### src/rtl/param_coeff_loader_pkg.sv
// Shared types and constants for the FIR coefficient loader.
package coeff_pkg;

    typedef enum logic [1:0] {IDLE, LOAD, WAIT, CLEAR} state_t;

    localparam int DEFAULT_NUM_COEFF = 4;
    localparam int TIMER_W           = 16;

endpackage

### src/rtl/param_coeff_loader_if.sv
// Handshake bundle between the slave register block, the loader and the FIR controller.
interface param_coeff_loader_if #(
    parameter int IDX_W = 2
);
    logic             new_coefficient_set;
    logic             modwait;
    logic             abort;
    logic             load_coeff;
    logic [IDX_W-1:0] coefficient_num;
    logic             clear_new_coeff;
    logic             busy;
    logic             load_err;

    modport master (
        input  new_coefficient_set, modwait, abort,
        output load_coeff, coefficient_num, clear_new_coeff, busy, load_err
    );

    modport slave (
        output new_coefficient_set, modwait, abort,
        input  load_coeff, coefficient_num, clear_new_coeff, busy, load_err
    );
endinterface

### src/rtl/param_coeff_loader_wait_timer.sv
// Clearable, enabled up-counter; expire flags the enabled cycle that completes TIMEOUT counts.
module wait_timer
    import coeff_pkg::*;
#(
    parameter int TIMEOUT = 255
) (
    input  logic clk,
    input  logic n_reset,
    input  logic clr,
    input  logic en,
    output logic expire
);

    logic [TIMER_W-1:0] count;

    always_ff @(posedge clk or negedge n_reset) begin
        if (!n_reset) begin
            count <= '0;
        end else if (clr) begin
            count <= '0;
        end else if (en) begin
            count <= count + TIMER_W'(1);
        end
    end

    // Matching TIMEOUT-1 while enabled means this stalled cycle is the TIMEOUT-th one.
    assign expire = en && (count == TIMER_W'(TIMEOUT - 1));

endmodule

### src/rtl/param_coeff_loader.sv
// Sequences NUM_COEFF coefficient loads into the FIR register file, with abort and stall timeout.
module param_coeff_loader
    import coeff_pkg::*;
#(
    parameter int NUM_COEFF = DEFAULT_NUM_COEFF,
    parameter int IDX_W     = $clog2(NUM_COEFF),
    parameter int TIMEOUT   = 255
) (
    input  logic                 clk,
    input  logic                 n_reset,
    param_coeff_loader_if.master bus
);

    localparam logic [IDX_W-1:0] LAST_IDX = IDX_W'(NUM_COEFF - 1);

    state_t           state;
    logic [IDX_W-1:0] index;
    logic             err_q;
    logic             tmr_clr;
    logic             tmr_en;
    logic             tmr_expire;

    assign tmr_clr = (state == LOAD);
    assign tmr_en  = (state == WAIT) && bus.modwait;

    wait_timer #(
        .TIMEOUT (TIMEOUT)
    ) u_wait_timer (
        .clk     (clk),
        .n_reset (n_reset),
        .clr     (tmr_clr),
        .en      (tmr_en),
        .expire  (tmr_expire)
    );

    always_ff @(posedge clk or negedge n_reset) begin
        if (!n_reset) begin
            state <= IDLE;
            index <= '0;
            err_q <= 1'b0;
        end else if (bus.abort) begin
            // Abort overrides everything; the pending-set level is left for the slave to keep.
            state <= IDLE;
            index <= '0;
        end else begin
            case (state)
                IDLE: begin
                    if (bus.new_coefficient_set) begin
                        state <= LOAD;
                        index <= '0;
                        err_q <= 1'b0;
                    end
                end
                LOAD: begin
                    state <= WAIT;
                end
                WAIT: begin
                    if (!bus.modwait) begin
                        if (index == LAST_IDX) begin
                            state <= CLEAR;
                        end else begin
                            index <= index + IDX_W'(1);
                            state <= LOAD;
                        end
                    end else if (tmr_expire) begin
                        err_q <= 1'b1;
                        state <= IDLE;
                        index <= '0;
                    end
                end
                CLEAR: begin
                    state <= IDLE;
                    index <= '0;
                end
                default: begin
                    state <= IDLE;
                    index <= '0;
                end
            endcase
        end
    end

    assign bus.load_coeff      = (state == LOAD);
    assign bus.clear_new_coeff = (state == CLEAR);
    assign bus.busy            = (state != IDLE);
    assign bus.load_err        = err_q;
    assign bus.coefficient_num = ((state == LOAD) || (state == WAIT)) ? index : '0;

endmodule

### src/flat_wrapper.sv
// flat-port wrapper written by rule: the top's interface ports become plain ports
module param_coeff_loader_flat import coeff_pkg::*;
#(
    parameter int NUM_COEFF = DEFAULT_NUM_COEFF,
    parameter int IDX_W     = $clog2(NUM_COEFF),
    parameter int TIMEOUT   = 255
)
  (clk, n_reset, bus_new_coefficient_set, bus_modwait, bus_abort, bus_load_coeff, bus_coefficient_num, bus_clear_new_coeff, bus_busy, bus_load_err);
  param_coeff_loader_if #(.IDX_W(IDX_W)) bus_i ();
  input  logic clk;
  input  logic n_reset;
  input wire logic [$bits(bus_i.new_coefficient_set)-1:0] bus_new_coefficient_set;
  input wire logic [$bits(bus_i.modwait)-1:0] bus_modwait;
  input wire logic [$bits(bus_i.abort)-1:0] bus_abort;
  output wire logic [$bits(bus_i.load_coeff)-1:0] bus_load_coeff;
  output wire logic [$bits(bus_i.coefficient_num)-1:0] bus_coefficient_num;
  output wire logic [$bits(bus_i.clear_new_coeff)-1:0] bus_clear_new_coeff;
  output wire logic [$bits(bus_i.busy)-1:0] bus_busy;
  output wire logic [$bits(bus_i.load_err)-1:0] bus_load_err;
  assign bus_i.new_coefficient_set = bus_new_coefficient_set;
  assign bus_i.modwait = bus_modwait;
  assign bus_i.abort = bus_abort;
  assign bus_load_coeff = bus_i.load_coeff;
  assign bus_coefficient_num = bus_i.coefficient_num;
  assign bus_clear_new_coeff = bus_i.clear_new_coeff;
  assign bus_busy = bus_i.busy;
  assign bus_load_err = bus_i.load_err;
  param_coeff_loader #(.NUM_COEFF(NUM_COEFF), .IDX_W(IDX_W), .TIMEOUT(TIMEOUT)) u_core (.clk(clk), .n_reset(n_reset), .bus(bus_i));
endmodule
### config.mk
export PLATFORM = ihp-sg13g2
export DESIGN_NAME = param_coeff_loader_flat
export DESIGN_NICKNAME = d
export VERILOG_FILES = /design/src/rtl/param_coeff_loader_pkg.sv /design/src/rtl/param_coeff_loader_if.sv /design/src/rtl/param_coeff_loader_wait_timer.sv /design/src/rtl/param_coeff_loader.sv /design/src/flat_wrapper.sv
export SDC_FILE = /design/constraint.sdc
export NUM_CORES = 1
export LEC_CHECK = 0
export BUFFER_PORTS_ARGS = -buffer_cell sg13g2_buf_2
export CAP_MARGIN = 0
export CORE_ASPECT_RATIO = 1.4
export CORE_MARGIN = 25
export CORE_UTILIZATION = 30
export DETAILED_ROUTE_END_ITERATION = 6
export SYNTH_ARGS = -nofsm -noshare
export SYNTH_HDL_FRONTEND = slang
export SYNTH_SLANG_ARGS = --single-unit
### constraint.sdc
create_clock -name clk -period 1.6 [get_ports clk]
set_input_delay 0.48 -clock clk [delete_from_list [all_inputs] [get_ports clk]]
set_output_delay 0.48 -clock clk [all_outputs]
set_load 0.01 [all_outputs]
Word-level counts from Yosys, hierarchy flattened
Cells that the tools add are included.
Cells by class
  reductions and logical operators: 11
  equality and inequality tests: 11
  $add $sub $neg: 2
  multiplexer cells: 18
  bitwise logic cells: 1
Operators by type and width (count)
  $mux W16: 2
  $mux W2: 10
  $add A16 B1 Y16 const B: 1
  $eq A16 B8 Y1 const B: 1
  $pmux W2 S4: 1
  $eq A2 B2 Y1 const B: 3
  $pmux W2 S3: 1
  $reduce_bool A2 Y1: 3
  $reduce_and A5 Y1: 1
  $ne A2 B2 Y1 const B: 2
  $ne A4 B3 Y1 const B: 1
  $ne A4 B4 Y1 const B: 1
  $reduce_and A4 Y1: 1
  $reduce_bool A4 Y1: 1
  $mux W1: 3
  $ne A3 B3 Y1 const B: 1
  $add A2 B1 Y2 const B: 1
  $eq A2 B1 Y1 const B: 1
  $logic_and A1 B1 Y1: 2
  $logic_not A2 Y1: 1
  $ne A2 B1 Y1 const B: 1
  $pmux W1 S2: 1
  $reduce_and A2 Y1: 1
  $logic_or A1 B1 Y1: 1
  $not A1 Y1: 1
Word-level totals
  input bits: 5
  logic and storage cells: 47
  output and inout bits: 6
  flip-flop bits (word level): 21

Logic depth before layout (Yosys ltp)
Gate-level depths: netlist of the first run.
  depth in word-level cells: 7
  depth in mapped cells: 5
  depth with buffers taken out: 4

By module
A second synthesis of the first run with hierarchy kept.
Second synthesis, totals
  cells, all modules: 136
  area, all modules: 2200.9 um2
By module, submodules not included
  wait_timer: cells each 95, times used 1, seq. area each 783.8 um2, area each 1603.9 um2
  param_coeff_loader: cells each 41, times used 1, seq. area each 244.9 um2, area each 596.9 um2

Worst setup path before layout of the first run
No wires, ideal clock.
  path kind: input port to flip-flop
  start: input port bus_modwait
  end: register u_core.u_wait_timer.count[15]
  buffers on the path: 1
  required time: 1.478 ns
  setup time: 0.122 ns
  arrival time: 1.061 ns
  stages: 5
  setup slack: 0.417 ns
  path through: nand3b_1 > or2_1 > buf_2 > nor3_1 > mux2_1
Between the ends
  word-level cells in the longest chain between the ends: 2
Ends and longest elaborated chain
  start, declared: line flat_wrapper.sv:13  | input wire logic [$bits(bus_i.modwait)-1:0] bus_modwait;
  $logic_and A1 B1 Y1: line param_coeff_loader.sv:24  | assign tmr_en = (state == WAIT) && bus.modwait;
  $reduce_bool A2 Y1 (no source line)
  end signal, assigned: line param_coeff_loader_wait_timer.sv:22  | count <= count + TIMER_W'(1);
  end, declared: line param_coeff_loader_wait_timer.sv:14  | logic [TIMER_W-1:0] count;
No other way between the ends.
A chain may end at the register's enable or synchronous reset.

Final worst setup path of the first run
  start: register u_core.state[1]
  end: output port bus_coefficient_num[1]
Between the ends
  word-level cells in the longest chain between the ends: 3
  elaborated cells between the ends (all ways): 4
  classes of those cells: eq/ne (2); mux (1); reduce/logical (1)
Ends and longest elaborated chain
  start, declared: line param_coeff_loader.sv:16  | state_t state;
  start signal, assigned: line param_coeff_loader.sv:38  | state <= IDLE;
  start signal, assigned: line param_coeff_loader.sv:43  | state <= IDLE;
  start signal, assigned: line param_coeff_loader.sv:49  | state <= LOAD;
  $eq A2 B1 Y1 / $eq A2 B2 Y1 (equally long branches): line param_coeff_loader.sv:87  | assign bus.coefficient_num = ((state == LOAD) || (state == WAIT)) ? index : '0;
  $logic_or A1 B1 Y1 (*): line param_coeff_loader.sv:87
  $mux W2 (*): line param_coeff_loader.sv:87
  end, declared: line flat_wrapper.sv:16  | output wire logic [$bits(bus_i.coefficient_num)-1:0] bus_coefficient_num;
Every way passes the cells marked *; elsewhere a longest branch is shown, timed or not.

==> reports/qor.yml, run 1 <==
syn-cell-area_um2: 2110
cts_resized: 0
dp.cells: 147
fp.coreArea_um2: 6623
seq_power_share_pct: 70.5
drive_gt1_share_pct: 10.32
cts_buffers: 5
row_count: 25
slew_headroom_pct: 91.11
critical_path_buf_inv_count: 2
cp_data_required_time_ns: 1.12
drt-pass1-iter-count: 4
power_switching_uw: 178.6
vias: 1016
nNetsFinal: 159
final-setup-viol-count: 0
place_ws_ns: 0.2176
drv_fanout: 0
synth.distinct_cells: 25
startpoint: "u_core.state[1]"
grt.total_usage_pct: 3.115
hold_viol: 0
p_per_area_nw_per_um2: 459.0
path_class: "reg2out"
cts-root-buf: "buf_4"
p_comb_share_pct: 6.4
layout_common_cells: "dfrbpq_1, nor2_1, inv_1, a21oi_1, buf_2"
cap_violations: 0
wl_metal2_um: 2154
ys_ff_latch: 21
cp-end-kind: "output port"
min_period_ns: 1.441
antenna_cells: 0
clock-sinks: 21
drc: 0
grt_max_degree: 9
crit_fanout: 8
leakage_nw: 275.0
final_common_cell: "dfrbpq_1"
viasPerCell: 6.555
yosysWarnings: 1
outcome: "complete, no violations"
arrival_ns: 0.96
wl_metal3_um: 1453
synthCells: 135
drv_slew: 0
rr_worst_depth: 4
io-pin-count: 11
die_area_um2: 18040
synth_area_per_cell_um2: 15.63
hold_path_class: "reg2reg"
cts_tree: "built"
syn-num-nets: 140
nWellTaps: 0
fmax_mhz: 693.9
worstPathCellList: "nand2b_1, buf_1, a21oi_1, buf_2"
wirelength_um: 3705
fillers: 439
pwr-share-clk_pct: 23.2
p_int_uw: 877.1
cts_hold_buffers: 0
crit_cells: 4
timing.final.crit_share_pct: 90.07
crit_slowest_cell: "dfrbpq_1"
max_stage_delay_ns: 0.27
area_growth_pct: 9.028
wl_metal4_um: 97
antenna_found_initial: 0
cts_setup_buffers: 0
r2r_end: "u_core.u_wait_timer.count[15]"
clkTransAtPathRegs_ns: 0.04
fp.dieH_um: 149.2
rrSetupSlack_ns: 0.45
fin_ws_ns: 0.1590
total_power_mw: 1.056
die_w_um: 120.9
grt_pass1_wl_um: 6264
crit_family: "buffers and inverters"
holdWs_ns: 0.3133
endpoint: "bus_coefficient_num[1]"
grt_pass1_vias: 1041
r2r_start: "u_core.u_wait_timer.count[4]"
switching_share_pct: 16.92
ir_drop_v: 0.001924
setup_tns_ns: 0
cts.path.max_buffers: 2
ys.flop_type: "dfrbpq_1"
wire_per_inst_um: 23.90
initialDrtViolationCount: 67
ys_seq_area_share_pct: 48.75
gp_congestion: 0.4723
io_buffers: 10
final-instance-count-excl-fill: 155
rsz0062_at_grt: "no"
worst_pin_slew_ns: 0.2230
h-tree-depth: 2
ant_nets: 0
start_kind: "register"
initial_utilization_pct: 31.86
gr-total-overflow: 0
clkLatencyLatePin_ns: 0.19
fin_skew_ns: 0.004797
hpwl_um: 2896
[per-stage QoR]
stage               cell area [µm²]  util [%]
floorplan                      2110         -
global placement               2212     33.40
detailed placement             2212     33.40
CTS                            2301     34.74
global route                   2301     34.74
finish                         2301     34.74
[synthesized netlist by cell type, types with 3 or more instances]
cell type,instances,area [µm²]
dfrbpq_1,21,1029
a21oi_1,15,136.1
nand3b_1,3,38.10
or3_1,3,38.10
nand3_1,6,54.43
inv_1,13,70.76
o21ai_1,9,81.65
nand4_1,5,54.43
nor2_1,18,130.6
nand2b_1,3,27.22
nand2_1,7,50.80
nor3_1,4,36.29
mux2_1,5,90.72
xnor2_1,4,58.06
[worst register-to-register path, stage by stage (launching register included)]
cell and delay, ns:
dfrbpq_1 0.24, and4_2 0.24, nand4_1 0.19, nor3_1 0.17
mux2_1 0.19
[cell families after synthesis]
logic type,synth area share [%]
buffers and inverters,4.901
and+or+nand+nor,26.40
AOI/OAI and AO/OA,12.90
DFF,48.75
muxes,4.299
xor gates and xnor gates,2.752
[state kept, by name, indices dropped and copies added (netlist names)]
name / cells
u_core.state: 2
u_core.u_wait_timer.count: 16
u_core.index: 2
u_core.bus.load_err: 1
[how the worst min path moves through the flow]
| stage | from | to | slack, ns | depth (start not counted) |
|---|---|---|---|---|
| after floorplan | u_core.u_wait_timer.count[7] | u_core.u_wait_timer.count[7] | 0.29 | 2 |
| after global placement | u_core.bus.load_err | u_core.bus.load_err | 0.30 | 2 |
| after detailed placement | u_core.bus.load_err | u_core.bus.load_err | 0.30 | 2 |
| after CTS | u_core.bus.load_err | u_core.bus.load_err | 0.32 | 2 |
| after global routing | u_core.bus.load_err | u_core.bus.load_err | 0.36 | 2 |
| final | u_core.bus.load_err | u_core.bus.load_err | 0.31 | 2 |
[cell type report]
cell class,instances,area (µm²),area share (%)
multi-input cells,97,978.0,42.51
inverters,13,70.76,3.076
flip-flops and latches,21,1029,44.72
repair buffers,16,134.3,5.836
clock buffers,5,72.58,3.155
clock inverters,3,16.33,0.7098
[power by group through the flow]
stage | Clock (mW) | Sequential, mW | Combinational [mW]
after floorplan | 0 | 0.750 | 0.0402
after global placement | 0 | 0.752 | 0.0655
after detailed placement | 0 | 0.753 | 0.0673
after CTS | 0.247 | 0.743 | 0.0681
after global routing | 0.271 | 0.745 | 0.0772
final | 0.245 | 0.744 | 0.0674
[layer usage]
| layer | up-vias | share of wire, % | track usage (%) |
|---|---|---|---|
| Metal4 | 0 | 2.6 | 0.2363 |
| Metal1 | 525 | - | - |
| Metal3 | 16 | 39 | 4.562 |
| Metal2 | 475 | 58 | 8.086 |
| Metal5 | - | 0 | 0 |
(Power assumes the default switching activity.)
==> run 2, diff against run 1 <==
--- a/config.mk
+++ b/config.mk
@@ -8,9 +8,9 @@
 export BUFFER_PORTS_ARGS = -buffer_cell sg13g2_buf_2
 export CAP_MARGIN = 0
 export CORE_ASPECT_RATIO = 1.4
-export CORE_MARGIN = 25
 export CORE_UTILIZATION = 30
 export DETAILED_ROUTE_END_ITERATION = 6
+export PLACE_DENSITY = 0.43
 export SYNTH_ARGS = -nofsm -noshare
 export SYNTH_HDL_FRONTEND = slang
 export SYNTH_SLANG_ARGS = --single-unit
==> reports/qor.yml, run 2 (synthesis gave the netlist of run 1 again) <==
drt-pass1-iter-count: 4  # unchanged
outcome: "complete, no violations"  # unchanged
dpl_cell_area_um2: 2226  # was 2212 µm²
hold_viol: 0  # unchanged
cts_setup_buffers: 0  # unchanged
grt.total_usage_pct: 4.183  # was 3.115%
io-pin-count: 11  # unchanged
crit_fanout: 8  # unchanged
holdPathEnd: "u_core.bus.load_err"  # unchanged
vias: 1008  # was 1016
cp_data_required_time_ns: 1.12  # about the same
antenna_found_initial: 0  # unchanged
worst_pin_slew_ns: 0.2845  # was 0.2230 ns
grt_max_degree: 9  # unchanged
cts_hold_buffers: 0  # unchanged
grt_pass1_vias: 1013  # was 1041
worstHoldPathCells: 2  # unchanged
min_period_ns: 1.312  # was 1.441 ns
wirelength_um: 3914  # was 3705 µm
gr-total-overflow: 0  # unchanged
row_count: 25  # unchanged
drc: 0  # unchanged
final-setup-viol-count: 0  # unchanged
setup_tns_ns: 0  # unchanged
fp.dieH_um: 134.2  # was 149.2 µm
clock-sinks: 21  # unchanged
final_common_cell: "dfrbpq_1"  # unchanged
largest-register: "u_core.u_wait_timer.count"  # unchanged
slew_headroom_pct: 88.65  # was 91.11%
leakage_nw: 276.4  # was 275.0 nW
drv_slew: 0  # unchanged
fin_skew_ns: 0.005410  # was 0.004797 ns
die_area_um2: 14210  # was 18040 µm²
reg.largest.list: "u_core.u_wait_timer.count x16, u_core.index x2, u_core.state x2"  # unchanged
cts_buffers: 5  # unchanged
wire_per_inst_um: 24.93  # was 23.90 µm
holdWs_ns: 0.3107  # was 0.3133 ns
nNetsFinal: 161  # was 159
rr_worst_depth: 4  # unchanged
viasPerCell: 6.420  # was 6.555
clkTransAtPathRegs_ns: 0.05  # was 0.04 ns
largest_reg_flops: 16  # unchanged
cts-root-buf: "buf_4"  # unchanged
layout_common_cells: "dfrbpq_1, nor2_1, inv_1, a21oi_1, buf_2"  # unchanged
p_per_area_nw_per_um2: 458.5  # was 459.0 nW/µm²
start_kind: "register"  # unchanged
rrSetupSlack_ns: 0.42  # was 0.45 ns
io_buffers: 10  # unchanged
initialDrtViolationCount: 58  # was 67
cp-end-kind: "output port"  # unchanged
clkLatencyLatePin_ns: 0.19  # about the same
path_class: "reg2out"  # unchanged
gp_congestion: 0.4511  # was 0.4723
r2r_end: "u_core.u_wait_timer.count[14]"  # was u_core.u_wait_timer.count[15]
h-tree-depth: 2  # unchanged
hpwl_um: 3020  # was 2896 µm
timing.final.crit_share_pct: 82.01  # was 90.07%
antenna_cells: 0  # unchanged
drv_fanout: 0  # unchanged
drive_gt1_share_pct: 10.19  # was 10.32%
rsz0062_at_grt: "no"  # unchanged
cap_violations: 0  # unchanged
cts_tree: "built"  # unchanged
fp.coreArea_um2: 6668  # was 6623 µm²
nWellTaps: 0  # unchanged
cts_resized: 0  # unchanged
r2r_start: "u_core.u_wait_timer.count[4]"  # unchanged
startpoint: "u_core.state[1]"  # unchanged
arrival_ns: 0.83  # was 0.96 ns
hold_path_class: "reg2reg"  # unchanged
area_growth_pct: 9.716  # was 9.028%
initial_utilization_pct: 31.65  # was 31.86%
grt_pass1_wl_um: 6372  # was 6264 µm
min_from: "u_core.bus.load_err"  # unchanged
ir_drop_v: 0.002299  # was 0.001924 V
cts.path.max_buffers: 2  # unchanged
final_cell_area_um2: 2315  # was 2301 µm²
fillers: 445  # was 439
die_w_um: 105.9  # was 120.9 µm
ant_nets: 0  # unchanged
fmax_mhz: 762.1  # was 693.9 MHz
==> run 2: cell type report <==
class	count	area, µm²	area share [%]
Clock buffer	5	72.58	3.135
Multi-Input combinational cell	97	978.0	42.24
Clock inverter	3	16.33	0.7053
Timing Repair Buffer	18	148.8	6.426
Inverter	13	70.76	3.056
Sequential cell	21	1029	44.44
==> run 2: metal layers <==
| metal | track usage (%) | vias up | wire length, µm |
|---|---|---|---|
| Metal3 | 6.154 | 17 | 1681 |
| Metal5 | 0 | - | 0 |
| Metal4 | 0 | 0 | 118 |
| Metal1 | - | 530 | - |
| Metal2 | 11.13 | 461 | 2114 |
==> run 2: worst max-delay path: stages, from the launching register on <==
cell	delay, ns
dfrbpq_1	0.25
nand2b_1	0.19
a21oi_1	0.10
buf_2	0.10
==> run 2: through the flow <==
stage	power, mW	worst slack (ns)	utilization (%)	instances
6_report	1.062	0.2879	34.72	157
5_1_grt	1.108	0.1942	34.72	157
4_1_cts	1.076	0.2640	34.72	157
3_5_place_dp	0.8223	0.2139	33.39	149
3_3_place_gp	0.8222	0.2455	33.39	149
2_1_floorplan	0.7898	0.4172	-	135
==> run 2: worst max-delay path by stage <==
stage / cells after the start / slack (ns) / end
after detailed placement: 5 / 0.21 / u_core.u_wait_timer.count[14]
after global placement: 6 / 0.25 / u_core.u_wait_timer.count[11]
final: 3 / 0.29 / bus_coefficient_num[0]
after global routing: 3 / 0.19 / bus_coefficient_num[0]
after floorplan: 5 / 0.42 / u_core.u_wait_timer.count[15]
after CTS: 3 / 0.26 / bus_coefficient_num[1]
==> run 2: power breakdown <==
| group | internal, mW | switching [mW] | total [mW] |
|---|---|---|---|
| registers | 0.729 | 0.0138 | 0.743 |
| logic | 0.0275 | 0.0406 | 0.0681 |
| clock network | 0.121 | 0.129 | 0.251 |
| total | 0.878 | 0.184 | 1.06 |
==> run 3, diff against run 2 <==
--- a/config.mk
+++ b/config.mk
@@ -10,7 +10,7 @@
 export CORE_ASPECT_RATIO = 1.4
 export CORE_UTILIZATION = 30
 export DETAILED_ROUTE_END_ITERATION = 6
-export PLACE_DENSITY = 0.43
+export PLACE_DENSITY = 0.45
 export SYNTH_ARGS = -nofsm -noshare
 export SYNTH_HDL_FRONTEND = slang
 export SYNTH_SLANG_ARGS = --single-unit
==> constraint.sdc (replaced) <==
create_clock -name clk -period 1.11 [get_ports clk]
set_input_delay 0.333 -clock clk [delete_from_list [all_inputs] [get_ports clk]]
set_output_delay 0.333 -clock clk [all_outputs]
set_load 0.01 [all_outputs]
==> reports/qor.yml, run 3 (synthesis gave the netlist of run 1 again) <==
dpl_cell_area_um2: 2399  # was 2226 µm²
drc: 0  # unchanged
cts-root-buf: "buf_4"  # unchanged
clock-sinks: 21  # unchanged
cp_data_required_time_ns: 0.78  # was 1.12 ns
grt_pass1_vias: 1123  # was 1013
row_count: 25  # unchanged
clkTransAtPathRegs_ns: 0.04  # was 0.05 ns
final_cell_area_um2: 2653  # was 2315 µm²
hold_path_class: "in2reg"  # was reg2reg
leakage_nw: 259.3  # was 276.4 nW
cts_buffers: 5  # unchanged
drt-pass1-iter-count: 4  # unchanged
worstPathCellList: "buf_8, nand2b_2, a21oi_2, buf_2"  # was nand2b_1, a21oi_1, buf_2
timing.final.crit_share_pct: 96.86
vias: 1088  # was 1008
fp.coreArea_um2: 6668  # unchanged
arrival_ns: 0.74  # was 0.83 ns
fillers: 432  # was 445
wirelength_um: 3865  # was 3914 µm
clkLatencyLatePin_ns: 0.19  # about the same
largest_reg_flops: 16  # unchanged
fp.dieH_um: 134.2  # unchanged
min_period_ns: 1.075
nNetsFinal: 191  # was 161
initialDrtViolationCount: 53  # was 58
antenna_found_initial: 0  # unchanged
grt_max_degree: 9  # unchanged
final-setup-viol-count: 0  # unchanged
crit_fanout: 3  # was 8
critical_path_buf_inv_count: 2  # was 1
drive_gt1_share_pct: 20.86  # was 10.19%
antenna_cells: 0  # unchanged
viasPerCell: 5.818  # was 6.420
die_w_um: 105.9  # unchanged
fin_skew_ns: 0.005254  # was 0.005410 ns
worst_pin_slew_ns: 0.1912  # was 0.2845 ns
cts_tree: "built"  # unchanged
area_growth_pct: 25.71  # was 9.716%
cts.path.max_buffers: 2  # unchanged
crit_family: "flip-flops"  # unchanged
slew_headroom_pct: 92.37  # was 88.65%
cp-end-kind: "output port"  # unchanged
io-pin-count: 11  # unchanged
io_buffers: 10  # unchanged
nWellTaps: 0  # unchanged
grt.total_usage_pct: 4.138  # was 4.183%
crit_slowest_cell: "dfrbpq_2"  # was dfrbpq_1
ir_drop_v: 0.003273  # was 0.002299 V
grt_pass1_wl_um: 6393  # was 6372 µm
place_ws_ns: -0.04996  # was 0.2139 ns
cap_violations: 0  # unchanged
outcome: "complete, no violations"  # unchanged
start_kind: "register"  # unchanged
h-tree-depth: 2  # unchanged
layout_common_cells: "buf_1, dfrbpq_1, buf_2, inv_1, nor2_1"  # was dfrbpq_1, nor2_1, inv_1, a21oi_1, buf_2
fin_ws_ns: 0.03487  # was 0.2879 ns
largest-register: "u_core.u_wait_timer.count"  # unchanged
drv_slew: 0  # unchanged
hold_viol: 0  # unchanged
hpwl_um: 3054  # was 3020 µm
rsz0062_at_grt: "yes"  # was no
drv_fanout: 0  # unchanged
fmax_mhz: 930.1
reg.largest.list: "u_core.u_wait_timer.count x16, u_core.index x2, u_core.state x2"  # unchanged
gp_congestion: 0.4477  # was 0.4511
final_common_cell: "buf_1"  # was dfrbpq_1
gr-total-overflow: 0  # unchanged
p_per_area_nw_per_um2: 588.3  # was 458.5 nW/µm²
setup_tns_ns: 0  # unchanged
ant_nets: 0  # unchanged
initial_utilization_pct: 31.65  # unchanged
wire_per_inst_um: 20.67  # was 24.93 µm
max_stage_delay_ns: 0.20  # was 0.25 ns
die_area_um2: 14210  # unchanged
path_class: "reg2out"  # unchanged
## run 3: stage by stage
| stage | std cells | util, % | hold slack, ns | total power [mW] |
|---|---|---|---|---|
| 6_report | 187 | 39.78 | 0.2886 | 1.561 |
| 5_1_grt | 187 | 39.78 | 0.2719 | 1.630 |
| 4_1_cts | 185 | 38.64 | 0.2835 | 1.574 |
| 3_5_place_dp | 171 | 35.97 | 0.3166 | 1.201 |
| 3_3_place_gp | 171 | 35.97 | 0.3015 | 1.201 |
| 2_1_floorplan | 135 | - | 0.2899 | 1.138 |
## run 3: where the power goes
part	total, mW	switching, mW	internal [mW]
logic	0.150	0.0819	0.0682
clock network	0.348	0.174	0.174
registers	1.06	0.00863	1.05
## run 3: repair_timing
item / 4_1_cts / 5_1_grt
setup endpoints to repair: 2 / 14
resized for setup: 8 / 9
pin swaps: 2 / 2
hold buffers: 0 / 0
setup buffers: 6 / 2
## run 3: cell type report
cell class / instances / area, µm² / area share (%)
Clock buffer: 5 / 72.58 / 2.736
Clock inverter: 3 / 16.33 / 0.6156
Inverter: 13 / 70.76 / 2.668
Multi-Input combinational cell: 97 / 1040 / 39.19
Sequential cell: 21 / 1032 / 38.92
Timing Repair Buffer: 48 / 420.9 / 15.87
## run 3: worst reg2reg max path: stages (launching register included)
cell and delay, ns:
dfrbpq_2 0.19, nand2b_2 0.12, buf_8 0.09, buf_1 0.11, a21o_1 0.19, or3_1 0.15, a21oi_1 0.07
## run 3: final timing paths
kind / from / end / slack, ns / cells past startpoint
max: u_core.state[0] / bus_coefficient_num[1] / 0.03 / 4
min: bus_abort / u_core.index[1] / 0.29 / 2
max reg2reg: u_core.state[1] / u_core.u_wait_timer.count[6] / 0.06 / 6
min reg2reg: u_core.bus.load_err / u_core.bus.load_err / 0.32 / 2
max in group asynchronous: n_reset / u_core.u_wait_timer.count[3] / 0.52 / 2
min in group asynchronous: n_reset / u_core.u_wait_timer.count[14] / 0.38 / 1
## run 3: metal layers
metal,GRT usage [%],vias up,routed length (µm)
Metal1,-,591,-
Metal2,10.79,497,2231
Metal3,6.258,0,1633
Metal4,0,0,0
Metal5,0,-,0
